==> config.mk <==
export PLATFORM = asap7
export DESIGN_NAME = gray_decoder
export DESIGN_NICKNAME = d
export VERILOG_FILES = /design/src/rtl/gray_decoder.sv
export SDC_FILE = /design/constraint.sdc
export NUM_CORES = 1
export LEC_CHECK = 0
export BUFFER_PORTS_ARGS = -buffer_cell BUFx2_ASAP7_75t_R
export CAP_MARGIN = 20
export CORE_UTILIZATION = 58
export CORNER = TC
export CTS_BUF_LIST = BUFx2_ASAP7_75t_R
export DETAILED_ROUTE_END_ITERATION = 8
export GPL_ROUTABILITY_DRIVEN = 0
export PLACE_DENSITY = 0.9
export REMOVE_ABC_BUFFERS = 1
export SYNTH_ARGS = -nofsm -noshare
export SYNTH_HDL_FRONTEND = slang
export SYNTH_SLANG_ARGS = --single-unit
==> constraint.sdc <==
# times in ps, capacitances in fF
create_clock -name clk -period 521 [get_ports clk]
set_input_delay 156.3 -clock clk [delete_from_list [all_inputs] [get_ports clk]]
set_output_delay 156.3 -clock clk [all_outputs]
set_load 1 [all_outputs]
==> src/rtl/gray_decoder.sv <==
// Gray-code bus receiver: decodes each strobed sample to binary and checks that
// successive samples form a legal +1/hold sequence, flagging wraps and step errors.
module gray_decoder #(
   parameter int WIDTH     = 3,
   parameter int ERR_CNT_W = 8
) (
   input  logic                 clk,
   input  logic                 rst_n,
   input  logic                 en,
   input  logic                 clear,
   input  logic [WIDTH-1:0]     gray,
   output logic [WIDTH-1:0]     binary,
   output logic                 wrap,
   output logic                 locked,
   output logic                 error,
   output logic [ERR_CNT_W-1:0] err_cnt
);

   typedef enum logic [1:0] {
      IDLE = 2'd0,
      ACQ  = 2'd1,
      LOCK = 2'd2
   } state_t;

   state_t           state;
   logic [WIDTH-1:0] prev;
   logic [WIDTH-1:0] dec;
   logic [WIDTH-1:0] nxt;
   logic             is_hold;
   logic             is_step;

   function automatic logic [WIDTH-1:0] gray2bin(input logic [WIDTH-1:0] g);
      logic [WIDTH-1:0] b;
      b[WIDTH-1] = g[WIDTH-1];
      for (int i = WIDTH - 2; i >= 0; i--) begin
         b[i] = b[i+1] ^ g[i];
      end
      return b;
   endfunction

   // Error counter holds at all-ones instead of rolling over.
   function automatic logic [ERR_CNT_W-1:0] sat_inc(input logic [ERR_CNT_W-1:0] c);
      if (c == '1) begin
         return c;
      end
      return c + ERR_CNT_W'(1);
   endfunction

   assign dec     = gray2bin(gray);
   assign nxt     = prev + WIDTH'(1);
   assign is_hold = (dec == prev);
   assign is_step = (dec == nxt);

   always_ff @(posedge clk or negedge rst_n) begin
      if (!rst_n) begin
         state   <= IDLE;
         prev    <= '0;
         binary  <= '0;
         wrap    <= 1'b0;
         locked  <= 1'b0;
         error   <= 1'b0;
         err_cnt <= '0;
      end else begin
         wrap <= 1'b0;
         if (clear) begin
            state   <= IDLE;
            prev    <= '0;
            binary  <= '0;
            locked  <= 1'b0;
            error   <= 1'b0;
            err_cnt <= '0;
         end else if (en) begin
            case (state)
               IDLE: begin
                  prev   <= dec;
                  binary <= dec;
                  state  <= ACQ;
               end
               ACQ: begin
                  prev   <= dec;
                  binary <= dec;
                  if (is_step) begin
                     state  <= LOCK;
                     locked <= 1'b1;
                  end
               end
               LOCK: begin
                  // A hold leaves everything untouched; only steps and faults move state.
                  if (is_step) begin
                     prev   <= dec;
                     binary <= dec;
                     wrap   <= (prev == '1) && (dec == '0);
                  end else if (!is_hold) begin
                     prev    <= dec;
                     binary  <= dec;
                     error   <= 1'b1;
                     err_cnt <= sat_inc(err_cnt);
                     locked  <= 1'b0;
                     state   <= ACQ;
                  end
               end
               default: state <= IDLE;
            endcase
         end
      end
   end

endmodule

==> results of run 1 <==
-- layer usage --
metal | GRT usage | up-vias | wire (um)
M4 | 0.01957 | 16 | 35
M2 | 0.1537 | 705 | 101
M3 | 0.1393 | 105 | 157
M5 | 0.02143 | 0 | 10
M6 | 0 | 0 | 0
M7 | 0 | - | 0
M1 | - | 515 | -
-- kinds of logic (layout without fill, tap and decap cells) --
group	count (synthesis)	after routing	synth area share
compound gates	41	41	0.2460
xor+xnor	7	7	0.06908
buf+inv	29	47	0.09941
flops	16	16	0.3505
other cells	1	16	0.002527
simple gates	41	41	0.2325
-- power by group --
part | internal, mW | switching, mW | total (mW)
clock | 0.00600 | 0.0106 | 0.0166
combinational | 0.0164 | 0.0184 | 0.0348
sequential | 0.0292 | 0.00615 | 0.0354
-- sequential cells by signal, indices dropped and copies added (netlist names) --
name	flops
err_cnt	8
state	2
error	1
wrap	1
locked	1
prev	3
-- final cells by class --
cell class,instances,area (um^2),share of cell area
Sequential cell,16,6.065,0.3008
Tie cell,16,0.6998,0.03471
Clock buffer,3,0.2187,0.01085
Inverter,23,1.050,0.05206
Timing Repair Buffer,21,1.545,0.07665
Tap cell,38,1.108,0.05495
Multi-Input combinational cell,89,9.477,0.4700
-- through the flow --
stage / hold WS [ps] / instances
final: 56.93 / 206
after global placement: 56.99 / 203
after detailed placement: 57.69 / 203
after global routing: 58.67 / 206
after floorplan: 55.24 / 144
after CTS: 56.68 / 206
-- worst paths after layout --
path,from,to,depth (start not counted)
min,locked$_DFFE_PN0P_,locked$_DFFE_PN0P_,1
max in group asynchronous,rst_n,wrap$_DFF_PN0_,1
max reg2reg,prev[1]$_DFFE_PN0P_,err_cnt[2]$_DFFE_PN0P_,7
max,gray[2],err_cnt[2]$_DFFE_PN0P_,8
min reg2reg,locked$_DFFE_PN0P_,locked$_DFFE_PN0P_,1
min in group asynchronous,rst_n,locked$_DFFE_PN0P_,1
-- cell usage in the layout, fill, tap and decap left out, types with 2 or more instances in the layout --
cell         count
AND4x1           6
OAI21x1          7
OR4x1            7
OA21x2           9
BUFx2           23
NAND2x1          3
XOR2x1           2
INVx1           21
XNOR2x1          3
TIEHIx1         16
OA211x2          5
AND3x1           4
DFFASRHQNx1     16
OR2x2            4
AO21x1          15
OR5x1            4
NOR2x1           5
OR3x1            3
AOI21x1          2
XNOR2x2          2
==> reports/qor.txt, run 1 <==
RSZ-0062 raised after global routing: no
DIE WIDTH: 7.462 um
Synth top area share: 0.3505
Peak VDD IR: 2035 uV
kind of critical path: input port to flip-flop
Slew @ Worst Pin: 110.2 ps
Worst path max stage delay: 64 ps
height of the die: 7.462 um
area leader, netlist: DFFASRHQNx1
Fillers: 145
worst skew pair latency: 43 ps
Worst Path Max Fanout: 9
Synth Cell Area: 17.31 um^2
CTS tree: done
Worst Hold Class: flip-flop to flip-flop
Static Leak: 13.95 nW
Routed Antenna Nets: 0
iteration count of the initial detailed-routing pass: 4
H-tree Lvls: 1
GRT Util Overall: 0.06853
global-route wire length before repair: 520 um
post-CTS setup buffers: 0
number of vias in the routed layout: 1341
unique cell type count in the Yosys netlist: 32
reg2reg setup slack: 141 ps
Fmax achieved: 2431 MHz
Max Root-Sink Buffers: 2
initial DRC count: 25
Worst Slack Setup Final: 109.7 ps
CP Launch Type: input port
Vias/cell: 6.510
pin count of the biggest net entering global routing: 17
Syn Inst Count: 135
share of synthesized registers carrying an async set or reset: 1.000
Post-DP Area: 19.95 um^2
Nets: 177
Buffers on Ports: 20
crit-path cells: BUFx2 > INVx1 > AND4x1 > OA211x2 > OR4x1 > OR3x2 > OR4x1 > OAI21x1
core footprint: 27.70 um^2
post_cts resized: 0
design area: 20.16 um^2
clk slew on worst S/H paths: 26 ps
Initial Util: 0.6247
Top FF cell, synth: DFFASRHQNx1
area delta synth->final: 16.52%
grt ovf: 0
n_diodes: 0
most frequent cell after synthesis: INVx1
detailed-route DRC error count: 0
total power: 0.08678 mW
Slew Limit Fails: 0
CTS Hold Buffers Added: 0
CP top delay family: simple AND/OR/NAND/NOR gates
Final Cycle Share: 0.7895
mean post-synth cell area: 0.1282 um^2
Final Hold Vio Count: 0
slew margin rel.: 0.6558
Clock Skew: 3.045 ps
row cnt: 19
Critical Path AT: 435 ps
#FFs+latches synth: 16
Worst Setup End Kind: flip-flop
Period minus WS final: 411.3 ps
die area: 55.68 um^2
vias in the first global route: 1203
Detailed Place HPWL: 238.9 um
# IOs: 21
Routed WL: 304 um
Max-Cap Viols: 0
Setup WS pre-CTS: 60.05 ps
DR WL/cell: 1.476 um
Power Dens Cells: 4304 nW/um^2
ratio of cells with drive above 1 in the final layout: 0.2976
final setup vio count: 0
clock root cell: BUFx2
synth cell count leaders: 21 x INVx1, 16 x DFFASRHQNx1, 15 x AO21x1
Critical Path RT: 545 ps
Yosys warnings: 1
clk sink count: 16
top post-synthesis cells by area: DFFASRHQNx1 35%, AO21x1 7.6%, INVx1 5.3%
setup TNS: 0 ps
Seq/Total Area, Yosys: 0.3505
Num CTS Buffers: 3
Most Frequent Cell on Critical Path: OR4x1
Finished Core Util: 0.7279
slowest library cell on the worst path: OR4x1
outcome: completed
Buffers & Inverters on Critical Path: 2
No activity file was read; power rests on OpenSTA's default activity.
==> run 2: changes to the inputs <==
--- a/config.mk
+++ b/config.mk
@@ -7,12 +7,12 @@
 export LEC_CHECK = 0
 export BUFFER_PORTS_ARGS = -buffer_cell BUFx2_ASAP7_75t_R
 export CAP_MARGIN = 20
-export CORE_UTILIZATION = 58
+export CORE_UTILIZATION = 53
 export CORNER = TC
 export CTS_BUF_LIST = BUFx2_ASAP7_75t_R
 export DETAILED_ROUTE_END_ITERATION = 8
 export GPL_ROUTABILITY_DRIVEN = 0
-export PLACE_DENSITY = 0.9
+export PLACE_DENSITY = 0.87
 export REMOVE_ABC_BUFFERS = 1
 export SYNTH_ARGS = -nofsm -noshare
 export SYNTH_HDL_FRONTEND = slang
==> constraint.sdc (replaced) <==
# times in ps, capacitances in fF
create_clock -name clk -period 360 [get_ports clk]
set_input_delay 108 -clock clk [delete_from_list [all_inputs] [get_ports clk]]
set_output_delay 108 -clock clk [all_outputs]
set_load 1 [all_outputs]
==> reports/qor.txt, run 2 (synthesized netlist as in run 1, its figures left out) <==
outcome: completed
Detailed Place HPWL: 262.3 um
Nets: 190
Critical Path RT: 388 ps
Clock Skew: 3.561 ps
die area: 59.51 um^2
iteration count of the initial detailed-routing pass: 4
commonest non-fill, non-tap cell in the layout: BUFx2
Fmax achieved: 2917 MHz
Final Hold Vio Count: 0
routed length on M2: 114 um
most frequent cells in the layout: 23 x BUFx2, 21 x INVx1, 16 x DFFASRHQNx1, 16 x TIEHIx1, 15 x AO21x1
detailed-route DRC error count: 0
CTS Hold Buffers Added: 0
kind of critical path: flip-flop to flip-flop
Cell Count, Final, Fillers Out: 222
# IOs: 21
CTS tree: done
Slew Limit Fails: 0
H-tree Lvls: 1
ratio of cells with drive above 1 in the final layout: 0.3516
Largest regs: err_cnt (8), prev (3), state (2)
initial DRC count: 43
Peak VDD IR: 3700 uV
Static Leak: 15.69 nW
clk sink count: 16
Critical Path AT: 371 ps
Worst Setup End Kind: flip-flop
worst skew pair latency: 45 ps
area delta synth->final: 24.10%
Period minus WS final: 342.8 ps
clock root cell: BUFx2
number of vias in the routed layout: 1393
total power: 0.1338 mW
Fillers: 155
placed instance count: 218
RSZ-0062 raised after global routing: no
M4 wire length: 27 um
Num CTS Buffers: 3
Slew @ Worst Pin: 73.07 ps
post-CTS setup buffers: 0
n_diodes: 0
Initial Util: 0.5652
Final Cycle Share: 0.9523
Max-Cap Viols: 0
Largest register FFs: 8
hold slack: 58.97 ps
core footprint: 30.62 um^2
vias in the first global route: 1287
slew margin rel.: 0.7716
Power Dens Cells: 6232 nW/um^2
Routed WL: 326 um
largest reg by FF count: err_cnt
clk slew on worst S/H paths: 30 ps
Max Root-Sink Buffers: 2
Buffers on Ports: 20
M3 WL: 174 um
grt ovf: 0
pin count of the biggest net entering global routing: 17
Worst Hold Class: flip-flop to flip-flop
Worst Path Max Fanout: 10
CP Launch Type: flip-flop
Routed Antenna Nets: 0
GRT Util Overall: 0.07033
row cnt: 20
DR top layer: M5
global-route wire length before repair: 552 um
DIE WIDTH: 7.714 um
DR WL/cell: 1.468 um
final setup vio count: 0
Vias/cell: 6.275
height of the die: 7.714 um
post_cts resized: 0
==> run 2: changes by cell type in the layout (fill, tap and decap cells not counted), sizes merged <==
cell / change
INV: +1
BUF: +13
==> run 2: layout make-up <==
type,instances,area [um^2],area share
multi-input combinational,89,9.477,0.4413
sequential,16,6.065,0.2824
timing repair buffer,34,2.741,0.1276
tap,40,1.166,0.05431
inverter,23,1.050,0.04888
tie,16,0.6998,0.03259
clock buffer,3,0.2187,0.01018
clock inverter,1,0.05832,0.002716
==> run 2: final timing paths <==
| path | start | slack, ps | depth (start not counted) | end |
|---|---|---|---|---|
| max | prev[1]$_DFFE_PN0P_ | 17 | 9 | state[0]$_DFFE_PN0P_ |
| min | locked$_DFFE_PN0P_ | 59 | 1 | locked$_DFFE_PN0P_ |
| max reg2reg | prev[1]$_DFFE_PN0P_ | 17 | 9 | state[0]$_DFFE_PN0P_ |
| min reg2reg | locked$_DFFE_PN0P_ | 59 | 1 | locked$_DFFE_PN0P_ |
| max in group asynchronous | rst_n | 273 | 1 | err_cnt[4]$_DFFE_PN0P_ |
| min in group asynchronous | rst_n | 63 | 1 | state[1]$_DFFE_PN0P_ |
==> run 2: report_power, final <==
| part | switching, mW | total (mW) | internal, mW |
|---|---|---|---|
| Combinational | 0.0288 | 0.0571 | 0.0282 |
| Clock | 0.0172 | 0.0265 | 0.00934 |
| Sequential | 0.00796 | 0.0502 | 0.0423 |
==> run 2: worst max-delay path: stages (launching register included) <==
cell         delay [ps]
DFFASRHQNx1          59
BUFx3                33
NOR2x1               21
AND3x1               21
OA211x2              31
OR4x1                55
BUFx3                31
OR3x1                28
OA211x2              36
NOR2x1               10
==> run 2: metal layers <==
layer | up-vias | global-route usage
M1 | 542 | -
M2 | 771 | 0.1489
M3 | 68 | 0.1518
M4 | 12 | 0.01682
M5 | 0 | 0.02432
M6 | 0 | 0
M7 | - | 0
==> run 2: per-stage QoR <==
stage / area (um^2) / util / TNS (ps) / setup slack [ps]
after CTS: 21.48 / 0.7014 / 0 / 19.67
after global placement: 21.20 / 0.6924 / -140.1 / -25.94
final: 21.48 / 0.7014 / 0 / 17.17
after detailed placement: 21.20 / 0.6924 / -191.1 / -28.89
after floorplan: 17.29 / - / -5.184 / -5.184
after global routing: 21.48 / 0.7014 / 0 / 5.860
==> run 3: changes to the inputs <==
--- a/config.mk
+++ b/config.mk
@@ -5,6 +5,7 @@
 export SDC_FILE = /design/constraint.sdc
 export NUM_CORES = 1
 export LEC_CHECK = 0
+export ABC_AREA = 1
 export BUFFER_PORTS_ARGS = -buffer_cell BUFx2_ASAP7_75t_R
 export CAP_MARGIN = 20
 export CORE_UTILIZATION = 53
@@ -13,7 +14,6 @@
 export DETAILED_ROUTE_END_ITERATION = 8
 export GPL_ROUTABILITY_DRIVEN = 0
 export PLACE_DENSITY = 0.87
-export REMOVE_ABC_BUFFERS = 1
 export SYNTH_ARGS = -nofsm -noshare
 export SYNTH_HDL_FRONTEND = slang
 export SYNTH_SLANG_ARGS = --single-unit
==> reports/qor.txt, run 3 <==
row cnt: 21
CP Launch Type: input port
Worst path max stage delay: 43 ps
Worst Path Max Fanout: 7
Final Cycle Share: 0.8702
reg2reg setup slack: 51 ps
synth cell count leaders: 22 x NOR2x1, 22 x OAI21x1, 21 x INVx1
Final Hold Vio Count: 0
largest family of logic cells by synthesized area: simple AND/OR/NAND/NOR gates
Largest register FFs: 8
Power Dens Cells: 8200 nW/um^2
GRT Util Overall: 0.06944
Routed WL: 311 um
simple-gate portion of the synthesized area: 0.2936
Finished Core Util: 0.6869
height of the die: 7.903 um
clk slew on worst S/H paths: 26 ps
Vias/cell: 5.684
# IOs: 21
outcome: completed
commonest non-fill, non-tap cell in the layout: BUFx2
Top FF cell, synth: DFFASRHQNx1
Initial Util: 0.5587
Synth Cell Area: 18.47 um^2
CTS Hold Buffers Added: 0
compound-gate portion of the synthesized area: 0.2305
share of synthesized registers carrying an async set or reset: 1.000
iteration count of the initial detailed-routing pass: 2
RSZ-0062 raised after global routing: no
unique cell type count in the Yosys netlist: 26
number of vias in the routed layout: 1330
Yosys warnings: 1
Worst Hold Class: flip-flop to flip-flop
largest reg by FF count: err_cnt
Nets: 201
Period minus WS final: 313.3 ps
H-tree Lvls: 1
design area: 22.72 um^2
slew margin rel.: 0.7794
Detailed Place HPWL: 270.9 um
Setup WS pre-CTS: -6.473 ps
Max Root-Sink Buffers: 2
Max-Cap Viols: 0
detailed-route DRC error count: 0
vias in the first global route: 1330
Buffers on Ports: 20
Peak VDD IR: 4860 uV
core footprint: 33.07 um^2
clock root cell: BUFx2
#FFs+latches synth: 16
Critical Path RT: 384 ps
post_cts resized: 0
initial DRC count: 5
mean post-synth cell area: 0.1265 um^2
Seq/Total Area, Yosys: 0.3283
Most Frequent Cell on Critical Path: NAND2x2
Largest regs: err_cnt (8), prev (3), state (2)
DR WL/cell: 1.329 um
clk sink count: 16
xor and xnor fraction of the mapped netlist area: 0.06156
Adder-Cell Fraction of Synth Area: 0
Post-DP Area: 22.50 um^2
worst skew pair latency: 43 ps
DIE WIDTH: 7.903 um
final setup vio count: 0
most frequent cells in the layout: 23 x BUFx2, 22 x NOR2x1, 22 x OAI21x1
kind of critical path: input port to flip-flop
Critical Path AT: 337 ps
grt ovf: 0
pin count of the biggest net entering global routing: 17
Routed Antenna Nets: 0
total power: 0.1863 mW
n_diodes: 0
Fmax achieved: 3192 MHz
slowest library cell on the worst path: XOR2x2
global-route wire length before repair: 547 um
crit-path cells: BUFx2 > XOR2x2 > NAND2x1 > AOI21x1 > NOR2x1 > NAND2x2 > AND2x4 > NAND2x2 > OR2x2 > OAI21x1
Slew @ Worst Pin: 70.61 ps
Num CTS Buffers: 3
post-CTS setup buffers: 0
Clock Skew: 3.532 ps
area delta synth->final: 22.97%
Syn Inst Count: 146
Worst Slack Setup Final: 46.74 ps
Static Leak: 16.21 nW
Synth top area share: 0.3283
ratio of cells with drive above 1 in the final layout: 0.2969
Worst Setup End Kind: flip-flop
top post-synthesis cells by area: DFFASRHQNx1 33%, OAI21x1 14%, NOR2x1 10%
Slew Limit Fails: 0
area leader, netlist: DFFASRHQNx1
die area: 62.46 um^2
CTS tree: done
-- run 3: changes by cell type after synthesis, moves of 6 or more --
cell and delta:
OA21x2 -7, OR4x1 -7, OAI21x1 +15, NAND2x1 +7, NOR2x1 +17, AO21x1 -6
AND4x1 -6
-- run 3: worst paths after layout --
| check | end | start | depth (start not counted) |
|---|---|---|---|
| setup reg to reg | err_cnt[1]$_DFFE_PN0P_ | err_cnt[0]$_DFFE_PN0P_ | 10 |
| min in group asynchronous | state[0]$_DFFE_PN0P_ | rst_n | 1 |
| max in group asynchronous | err_cnt[2]$_DFFE_PN0P_ | rst_n | 1 |
| hold / removal | locked$_DFFE_PN0P_ | locked$_DFFE_PN0P_ | 1 |
| setup / recovery | err_cnt[5]$_DFFE_PN0P_ | gray[2] | 10 |
| hold reg to reg | locked$_DFFE_PN0P_ | locked$_DFFE_PN0P_ | 1 |
-- run 3: where the power goes --
part	internal (mW)	leakage (nW)	switching, mW	total, mW
clock network	0.00868	0.205	0.0152	0.0238
registers	0.0502	2.43	0.0118	0.0620
logic	0.0412	13.6	0.0592	0.100
total	0.100	16.2	0.0862	0.186
-- run 3: cells by family after synthesis --
group                  Yosys count
AND/OR/NAND/NOR                 54
AO/OA/AOI/OAI                   39
buffers and inverters           29
flip-flops                      16
XOR/XNOR                         7
other                            1
-- run 3: layout make-up --
class	instances	area, um^2
sequential	16	6.065
tap	42	1.225
inverter	24	1.094
tie	16	0.6998
timing repair buffer	33	2.595
multi-input combinational	100	10.82
fill	170	10.35
clock buffer	3	0.2187
-- run 3: metal layers --
layer / up-vias / routed length (um) / global-route usage
M1: 536 / - / -
M2: 729 / 105 / 0.1330
M3: 56 / 167 / 0.1570
M4: 9 / 27 / 0.01653
M5: 0 / 11 / 0.03071
M6: 0 / 0 / 0
M7: - / 0 / 0
-- run 3: through the flow --
stage / std cells / hold WS [ps] / setup TNS (ps)
detailed placement: 231 / 57.67 / -37.92
finish: 234 / 57.87 / 0
global route: 234 / 60.08 / 0
floorplan: 161 / 55.09 / -23.26
global placement: 231 / 57.31 / 0
CTS: 234 / 57.48 / 0
-- run 3: critical path: cells and delay by family --
family          cells  cell delay [ps]
simple gates        6              128
xor+xnor            1               43
compound gates      2               38
buf+inv             1               18
